<file path="src/rtl/regfile_2r1w_pc_if.sv">
// regfile_2r1w_pc_if: bundle of decode / writeback / fetch signals around the
// register file.
//
// Parameters: DATA_W (register and PC width), ADDR_W (register address width).
//
// Signals (directions as seen from the register file, modport "slave"):
//   rs1_addr, rs2_addr   in   read addresses
//   rs1_data, rs2_data   out  read data (combinational)
//   rs1_busy, rs2_busy   out  pending bit of the addressed register
//   wr_en/wr_addr/wr_data  in  writeback port
//   mark_en/mark_addr    in   claim a register for an in-flight producer
//   pc_stall, pc_load, pc_load_val  in  program counter control
//   pc_out               out  current program counter
// The "master" modport is the pipeline side that drives addresses and controls.
interface regfile_2r1w_pc_if #(
  parameter int DATA_W = 32,
  parameter int ADDR_W = 4
);
  logic [ADDR_W-1:0] rs1_addr;
  logic [DATA_W-1:0] rs1_data;
  logic              rs1_busy;
  logic [ADDR_W-1:0] rs2_addr;
  logic [DATA_W-1:0] rs2_data;
  logic              rs2_busy;
  logic              wr_en;
  logic [ADDR_W-1:0] wr_addr;
  logic [DATA_W-1:0] wr_data;
  logic              mark_en;
  logic [ADDR_W-1:0] mark_addr;
  logic              pc_stall;
  logic              pc_load;
  logic [DATA_W-1:0] pc_load_val;
  logic [DATA_W-1:0] pc_out;

  modport master (
    output rs1_addr, rs2_addr, wr_en, wr_addr, wr_data, mark_en, mark_addr,
           pc_stall, pc_load, pc_load_val,
    input  rs1_data, rs1_busy, rs2_data, rs2_busy, pc_out
  );

  modport slave (
    input  rs1_addr, rs2_addr, wr_en, wr_addr, wr_data, mark_en, mark_addr,
           pc_stall, pc_load, pc_load_val,
    output rs1_data, rs1_busy, rs2_data, rs2_busy, pc_out
  );
endinterface

</file>
<file path="src/rtl/regfile_2r1w_pc.sv">
// regfile_2r1w_pc: general-purpose register file with two combinational read
// ports, one synchronous write port, a per-register pending scoreboard and the
// fetch program counter.
//
// Ports:
//   clk    rising-edge clock
//   reset  asynchronous active-low reset (clears registers, pending bits, PC)
//   bus    regfile_2r1w_pc_if.slave: read ports, write port, mark port, PC
//
// Addresses >= NUM_REGS read as 0 / not busy; writes and marks to them are
// dropped.
//
// Optional feature, macro REGFILE_BYPASS_EN: when defined, a read port whose
// address matches an in-range write in the same cycle returns wr_data, and its
// busy bit reflects only a same-cycle mark to that address. When undefined,
// written data becomes visible the cycle after the write edge.
module regfile_2r1w_pc #(
  parameter int                 DATA_W   = 32,
  parameter int                 ADDR_W   = 4,
  parameter int                 NUM_REGS = 16,
  parameter int                 PC_STEP  = 4,
  parameter logic [DATA_W-1:0]  PC_RESET = '0
) (
  input logic              clk,
  input logic              reset,
  regfile_2r1w_pc_if.slave bus
);

  logic [DATA_W-1:0]   regs [NUM_REGS];
  logic [NUM_REGS-1:0] pending;
  logic [DATA_W-1:0]   pc_q;

  // NOTE: the register array is reset like any other state so nothing ever
  // reads X; with a small register file this is cheap and keeps reads defined.
  always_ff @(posedge clk or negedge reset) begin
    if (!reset) begin
      for (int i = 0; i < NUM_REGS; i++) begin
        regs[i] <= '0;
      end
      pending <= '0;
    end else begin
      // Address decode by comparison against each implemented index: an
      // out-of-range address matches nothing, so it is dropped without ever
      // indexing the array.
      for (int i = 0; i < NUM_REGS; i++) begin
        if (bus.wr_en && bus.wr_addr == ADDR_W'(i)) begin
          // NOTE: non-blocking assignment for all clocked state so every
          // register samples pre-edge values regardless of statement order.
          regs[i] <= bus.wr_data;
        end
        // A mark on the same edge as the write wins: the new producer owns it.
        if (bus.mark_en && bus.mark_addr == ADDR_W'(i)) begin
          pending[i] <= 1'b1;
        end else if (bus.wr_en && bus.wr_addr == ADDR_W'(i)) begin
          pending[i] <= 1'b0;
        end
      end
    end
  end

  // Program counter: load beats stall, stall beats increment; wraps silently.
  always_ff @(posedge clk or negedge reset) begin
    if (!reset) begin
      pc_q <= PC_RESET;
    end else if (bus.pc_load) begin
      pc_q <= bus.pc_load_val;
    end else if (!bus.pc_stall) begin
      pc_q <= pc_q + DATA_W'(PC_STEP);
    end
  end

  assign bus.pc_out = pc_q;

  logic [DATA_W-1:0] rs1_stored, rs2_stored;
  logic              rs1_pend, rs2_pend;

  // NOTE: every always_comb output gets a default first; otherwise an address
  // that matches no register would hold the previous value and infer a latch.
  always_comb begin
    rs1_stored = '0;
    rs2_stored = '0;
    rs1_pend   = 1'b0;
    rs2_pend   = 1'b0;
    for (int i = 0; i < NUM_REGS; i++) begin
      if (bus.rs1_addr == ADDR_W'(i)) begin
        rs1_stored = regs[i];
        rs1_pend   = pending[i];
      end
      if (bus.rs2_addr == ADDR_W'(i)) begin
        rs2_stored = regs[i];
        rs2_pend   = pending[i];
      end
    end
  end

`ifdef REGFILE_BYPASS_EN
  localparam logic [ADDR_W:0] NUM_REGS_X = (ADDR_W + 1)'(NUM_REGS);

  logic wr_live;
  logic rs1_hit, rs2_hit;

  // Only an in-range write may forward; an ignored write must stay invisible.
  assign wr_live = bus.wr_en && ({1'b0, bus.wr_addr} < NUM_REGS_X);
  assign rs1_hit = wr_live && (bus.wr_addr == bus.rs1_addr);
  assign rs2_hit = wr_live && (bus.wr_addr == bus.rs2_addr);

  // A forwarded value is complete unless a new producer claims the register
  // on the same edge.
  assign bus.rs1_data = rs1_hit ? bus.wr_data : rs1_stored;
  assign bus.rs2_data = rs2_hit ? bus.wr_data : rs2_stored;
  assign bus.rs1_busy = rs1_hit ? (bus.mark_en && bus.mark_addr == bus.rs1_addr) : rs1_pend;
  assign bus.rs2_busy = rs2_hit ? (bus.mark_en && bus.mark_addr == bus.rs2_addr) : rs2_pend;
`else
  assign bus.rs1_data = rs1_stored;
  assign bus.rs2_data = rs2_stored;
  assign bus.rs1_busy = rs1_pend;
  assign bus.rs2_busy = rs2_pend;
`endif

endmodule

</file>
<file path="src/flat_wrapper.sv">
// flat-port wrapper written by rule: the top's interface ports become plain ports
module regfile_2r1w_pc_flat 
#(
  parameter int                 DATA_W   = 32,
  parameter int                 ADDR_W   = 4,
  parameter int                 NUM_REGS = 16,
  parameter int                 PC_STEP  = 4,
  parameter logic [DATA_W-1:0]  PC_RESET = '0
)
  (clk, reset, bus_rs1_addr, bus_rs2_addr, bus_wr_en, bus_wr_addr, bus_wr_data, bus_mark_en, bus_mark_addr, bus_pc_stall, bus_pc_load, bus_pc_load_val, bus_rs1_data, bus_rs1_busy, bus_rs2_data, bus_rs2_busy, bus_pc_out);
  regfile_2r1w_pc_if #(.DATA_W(DATA_W), .ADDR_W(ADDR_W)) bus_i ();
  input logic clk;
  input logic reset;
  input wire logic [$bits(bus_i.rs1_addr)-1:0] bus_rs1_addr;
  input wire logic [$bits(bus_i.rs2_addr)-1:0] bus_rs2_addr;
  input wire logic [$bits(bus_i.wr_en)-1:0] bus_wr_en;
  input wire logic [$bits(bus_i.wr_addr)-1:0] bus_wr_addr;
  input wire logic [$bits(bus_i.wr_data)-1:0] bus_wr_data;
  input wire logic [$bits(bus_i.mark_en)-1:0] bus_mark_en;
  input wire logic [$bits(bus_i.mark_addr)-1:0] bus_mark_addr;
  input wire logic [$bits(bus_i.pc_stall)-1:0] bus_pc_stall;
  input wire logic [$bits(bus_i.pc_load)-1:0] bus_pc_load;
  input wire logic [$bits(bus_i.pc_load_val)-1:0] bus_pc_load_val;
  output wire logic [$bits(bus_i.rs1_data)-1:0] bus_rs1_data;
  output wire logic [$bits(bus_i.rs1_busy)-1:0] bus_rs1_busy;
  output wire logic [$bits(bus_i.rs2_data)-1:0] bus_rs2_data;
  output wire logic [$bits(bus_i.rs2_busy)-1:0] bus_rs2_busy;
  output wire logic [$bits(bus_i.pc_out)-1:0] bus_pc_out;
  assign bus_i.rs1_addr = bus_rs1_addr;
  assign bus_i.rs2_addr = bus_rs2_addr;
  assign bus_i.wr_en = bus_wr_en;
  assign bus_i.wr_addr = bus_wr_addr;
  assign bus_i.wr_data = bus_wr_data;
  assign bus_i.mark_en = bus_mark_en;
  assign bus_i.mark_addr = bus_mark_addr;
  assign bus_i.pc_stall = bus_pc_stall;
  assign bus_i.pc_load = bus_pc_load;
  assign bus_i.pc_load_val = bus_pc_load_val;
  assign bus_rs1_data = bus_i.rs1_data;
  assign bus_rs1_busy = bus_i.rs1_busy;
  assign bus_rs2_data = bus_i.rs2_data;
  assign bus_rs2_busy = bus_i.rs2_busy;
  assign bus_pc_out = bus_i.pc_out;
  regfile_2r1w_pc #(.DATA_W(DATA_W), .ADDR_W(ADDR_W), .NUM_REGS(NUM_REGS), .PC_STEP(PC_STEP), .PC_RESET(PC_RESET)) u_core (.clk(clk), .reset(reset), .bus(bus_i));
endmodule
</file>
<file path="config.mk">
export PLATFORM = ihp-sg13g2
export DESIGN_NAME = regfile_2r1w_pc_flat
export DESIGN_NICKNAME = d
export VERILOG_FILES = /design/src/rtl/regfile_2r1w_pc_if.sv /design/src/rtl/regfile_2r1w_pc.sv /design/src/flat_wrapper.sv
export SDC_FILE = /design/constraint.sdc
export NUM_CORES = 1
export LEC_CHECK = 0
export BUFFER_PORTS_ARGS = -buffer_cell sg13g2_buf_2
export CAP_MARGIN = 5
export CORE_MARGIN = 20
export CORE_UTILIZATION = 48
export DETAILED_ROUTE_END_ITERATION = 8
export GPL_TIMING_DRIVEN = 0
export PLACE_DENSITY = 0.7
export SLEW_MARGIN = 20
export SYNTH_ARGS = -nofsm -noshare
export SYNTH_HDL_FRONTEND = slang
export SYNTH_SLANG_ARGS = --single-unit
export TNS_END_PERCENT = 100
</file>
<file path="constraint.sdc">
create_clock -name clk -period 1.44 [get_ports clk]
set_input_delay 0.288 -clock clk [delete_from_list [all_inputs] [get_ports clk]]
set_output_delay 0.288 -clock clk [all_outputs]
set_load 0.02 [all_outputs]
</file>
==> flow_summary.yaml <==
setup_path:
  crit_path_start_kind: "input pin"
  worstPathRequired_ns: 1.15
  path_class: "in -> out"
  r2r_cells: 10
  critPathLaunch: "bus_rs1_addr[0]"
  arrival_ns: 1.92
  crit_path_end_kind: "output pin"
  r2r-start: "u_core.bus.pc_out[9]"
  cp_max_fo: 8
floorplanning:
  ioPinCount: 184
  die_h_um: 382
  dieArea_um2: 146000
  die_width_um: 382
  start_util_pct: 48.8
  well_tap_count: 0
  row_count: 89
  core-area_um2: 115000
power:
  ir_drop_mv: 10.4
  swShare_pct: 23.5
  p_leak_nw: 3340
  power_frac_clock_pct: 28.6
  p_comb_share_pct: 17.9
  seqPwrFrac_pct: 53.5
  p_per_area_nw_per_um2: 691
  p_sw_mw: 12.3
  internal-power_mw: 40.1
  totalPowerFinal_mw: 52.5
yosys:
  synthMuxAreaShare_pct: 22.9
  ys_types: 37
  syn_avg_cell_area_um2: 19.5
  ys_seq_area_share_pct: 49.0
  syn-num-nets: 2963
  synthSimpleGateAreaFrac_pct: 9.88
  synthXorXnorAreaFrac_pct: 0.725
  synthesis.area_um2: 56000
  ys_warn_count: 1
  netlist_instances: 2877
  synth_seq_cells: 560
  synth_compound_area_share_pct: 11.4
  synth_comb_area_leader: "multiplexers"
cts:
  cts-root-buf: "buf_16"
  path_clk_slew_ns: 0.02
  cts_tree: "done"
  cts_made_buffers: 87
  cts.sinks: 560
  h-tree-depth: 4
  clock_latency_ns: 0.38
  clk_path_buf_depth: 3
cells_and_area:
  nets: 3775
  synthToLayoutAreaGrowth_pct: 35.4
  fin_area_um2: 75900
  drive_above_1_share_pct: 24.9
worst_hold_path:
  min_path_type: "in -> reg"
  worstHoldPathCells: 3
  hp-start: "bus_pc_load_val[7]"
global_route:
  use_metal3_pct: 31.0
  grt_max_degree: 17
  grt_overflow: 0
  grt_pass1_vias: 30900
  metal2_usage_pct: 40.3
  grtUsagemetal4_pct: 12.8
  grt_usage_pct: 21.3
  busiest_layer: "Metal2"
  antenna_found_initial: 1
  grt_pass1_wl_um: 326000
timing:
  max_freq_ghz: 0.452
  rsz0062_at_grt: "true"
  fin_crit_sh_pct: 154
  drv_fanout: 1
  skew_ns: 0.0235
  min_period_ns: 2.21
  finalMaxSlewViolations: 0
  finalHoldViolations: 0
  setup_violations: 84
  maxSlewHeadroom_pct: 77.6
  timing.final.ws_setup_ns: -0.772
  tightest_slew_ns: 0.562
  timing.setup.tns_ns: -39.68
placed_design:
  dp_worst_setup_slack_ns: -2.22
  dp_hpwl_um: 171000
  place.gp.congestion: 0.688
  place_area_um2: 60200
  io_buffers: 139
job:
  max_cap_viol_count: 0
detailed_routing:
  viasPerCell: 9.55
  firstDrtPassIters: 9
  drt_iter0_drc: 6742
  ant_nets: 0
  drt-total-wl_um: 261000
  wl_per_cell_um: 70.7
  vias: 35300
  drc: 24
outcome:
  failed_checks: "DRC, fanout limit, setup timing"
  status: "finished with violations"
-- timing repair --
action / CTS / global route
pin swaps: 194 / 142
hold buffers: 0 / 0
gates resized for setup: 881 / 174
setup endpoints to repair: 393 / 176
setup buffers: 239 / 89
-- synthesized netlist by cell type, drive strengths merged --
| master | instances | share of area [%] |
|---|---|---|
| mux2 | 679 | 22 |
| dfrbpq | 560 | 49 |
| buf | 349 | 5.8 |
| a22oi | 345 | 6.7 |
| o21ai | 129 | 2.1 |
| nor2 | 118 | 1.5 |
| nand2 | 104 | 1.3 |
| nand2b | 80 | 1.3 |
| nand3 | 62 | 1.0 |
| a21oi | 54 | 0.87 |
| a221oi | 51 | 1.3 |
| and2 | 50 | 0.81 |
| nor2b | 46 | 0.74 |
| nand4 | 43 | 0.84 |
| inv | 42 | 0.42 |
| or4 | 26 | 0.67 |
| or2 | 24 | 0.39 |
| a21o | 19 | 0.43 |
| nor3 | 17 | 0.35 |
| xor2 | 17 | 0.44 |
| and3 | 15 | 0.34 |
| mux4 | 13 | 0.88 |
| xnor2 | 11 | 0.28 |
| nand3b | 8 | 0.18 |
| and4 | 5 | 0.13 |
| nor4 | 5 | 0.12 |
| or3 | 5 | 0.11 |
-- worst max-delay path, cell delays in order --
cell and delay [ns]:
buf_16 0.06, buf_16 0.07, buf_16 0.07, buf_16 0.08
buf_16 0.07, buf_1 0.08, nor2_2 0.43, a22oi_1 0.18
a21oi_1 0.14, a221oi_1 0.09, nand4_1 0.15, buf_2 0.14
-- cell families (layout without fill, tap and decap cells) --
logic type             after synthesis  count (layout)
AO/OA/AOI/OAI                      598             598
XOR/XNOR                            28              28
buffers and inverters              391            1211
flip-flops                         560             560
multiplexers                       692             692
other                                0               1
AND/OR/NAND/NOR                    608             608
-- routing by layer --
layer   up-vias  share of wire [%]  wire length (µm)
Metal1    12600                  -                 -
Metal2    15600                 33             85200
Metal3     4992                 36             95200
Metal4     2110                 24             61600
Metal5        -                7.4             19400
-- placed cells by master (no fill, tap or decap), drive strengths merged, types with 51 or more instances in the layout --
cell | synthesis | routed
buf | 349 | 1169
mux2 | 679 | 679
dfrbpq | 560 | 560
a22oi | 345 | 345
o21ai | 129 | 129
nor2 | 118 | 118
nand2 | 104 | 104
nand2b | 80 | 80
nand3 | 62 | 62
a21oi | 54 | 54
a221oi | 51 | 51
-- power groups by stage --
stage          sequential [mW]  clock, mW  combinational, mW
2_1_floorplan             26.7          0               4.58
3_3_place_gp              28.2          0               6.53
3_5_place_dp              27.8          0               6.99
4_1_cts                   27.7       14.7               8.35
5_1_grt                   28.1       15.4               9.53
6_report                  28.1       15.0               9.42
-- cell type report --
type	count	area, µm²
antenna	1	5.44
buffer	307	5530
clock buffer	97	4400
fill	4631	38900
inverter	42	321
multi-input combinational	1926	25600
sequential	560	27400
timing repair buffer	765	12700
-- flip-flops by register name, indices dropped and copies added (netlist names) --
register	count
u_core.regs	512
u_core.pending	16
u_core.bus.pc_out	32
-- final timing paths --
path / slack [ns] / endpoint
min reg2reg: 0.31 / u_core.pending[0]
min: 0.08 / u_core.bus.pc_out[7]
max reg2reg: 0.02 / u_core.bus.pc_out[13]
min in group asynchronous: 0.45 / u_core.regs[509]
max in group asynchronous: -0.10 / u_core.regs[62]
max: -0.77 / bus_rs1_data[30]
-- through the flow --
stage	hold WS (ns)	util (%)	std cells
after floorplan	0.277	-	2877
after global placement	0.304	50.5	3016
after global routing	-0.00546	66.1	3698
after detailed placement	0.301	52.5	3332
after CTS	0.0570	64.5	3630
final	0.0795	66.1	3698
Note: power is estimated with default switching activity, not from simulation.
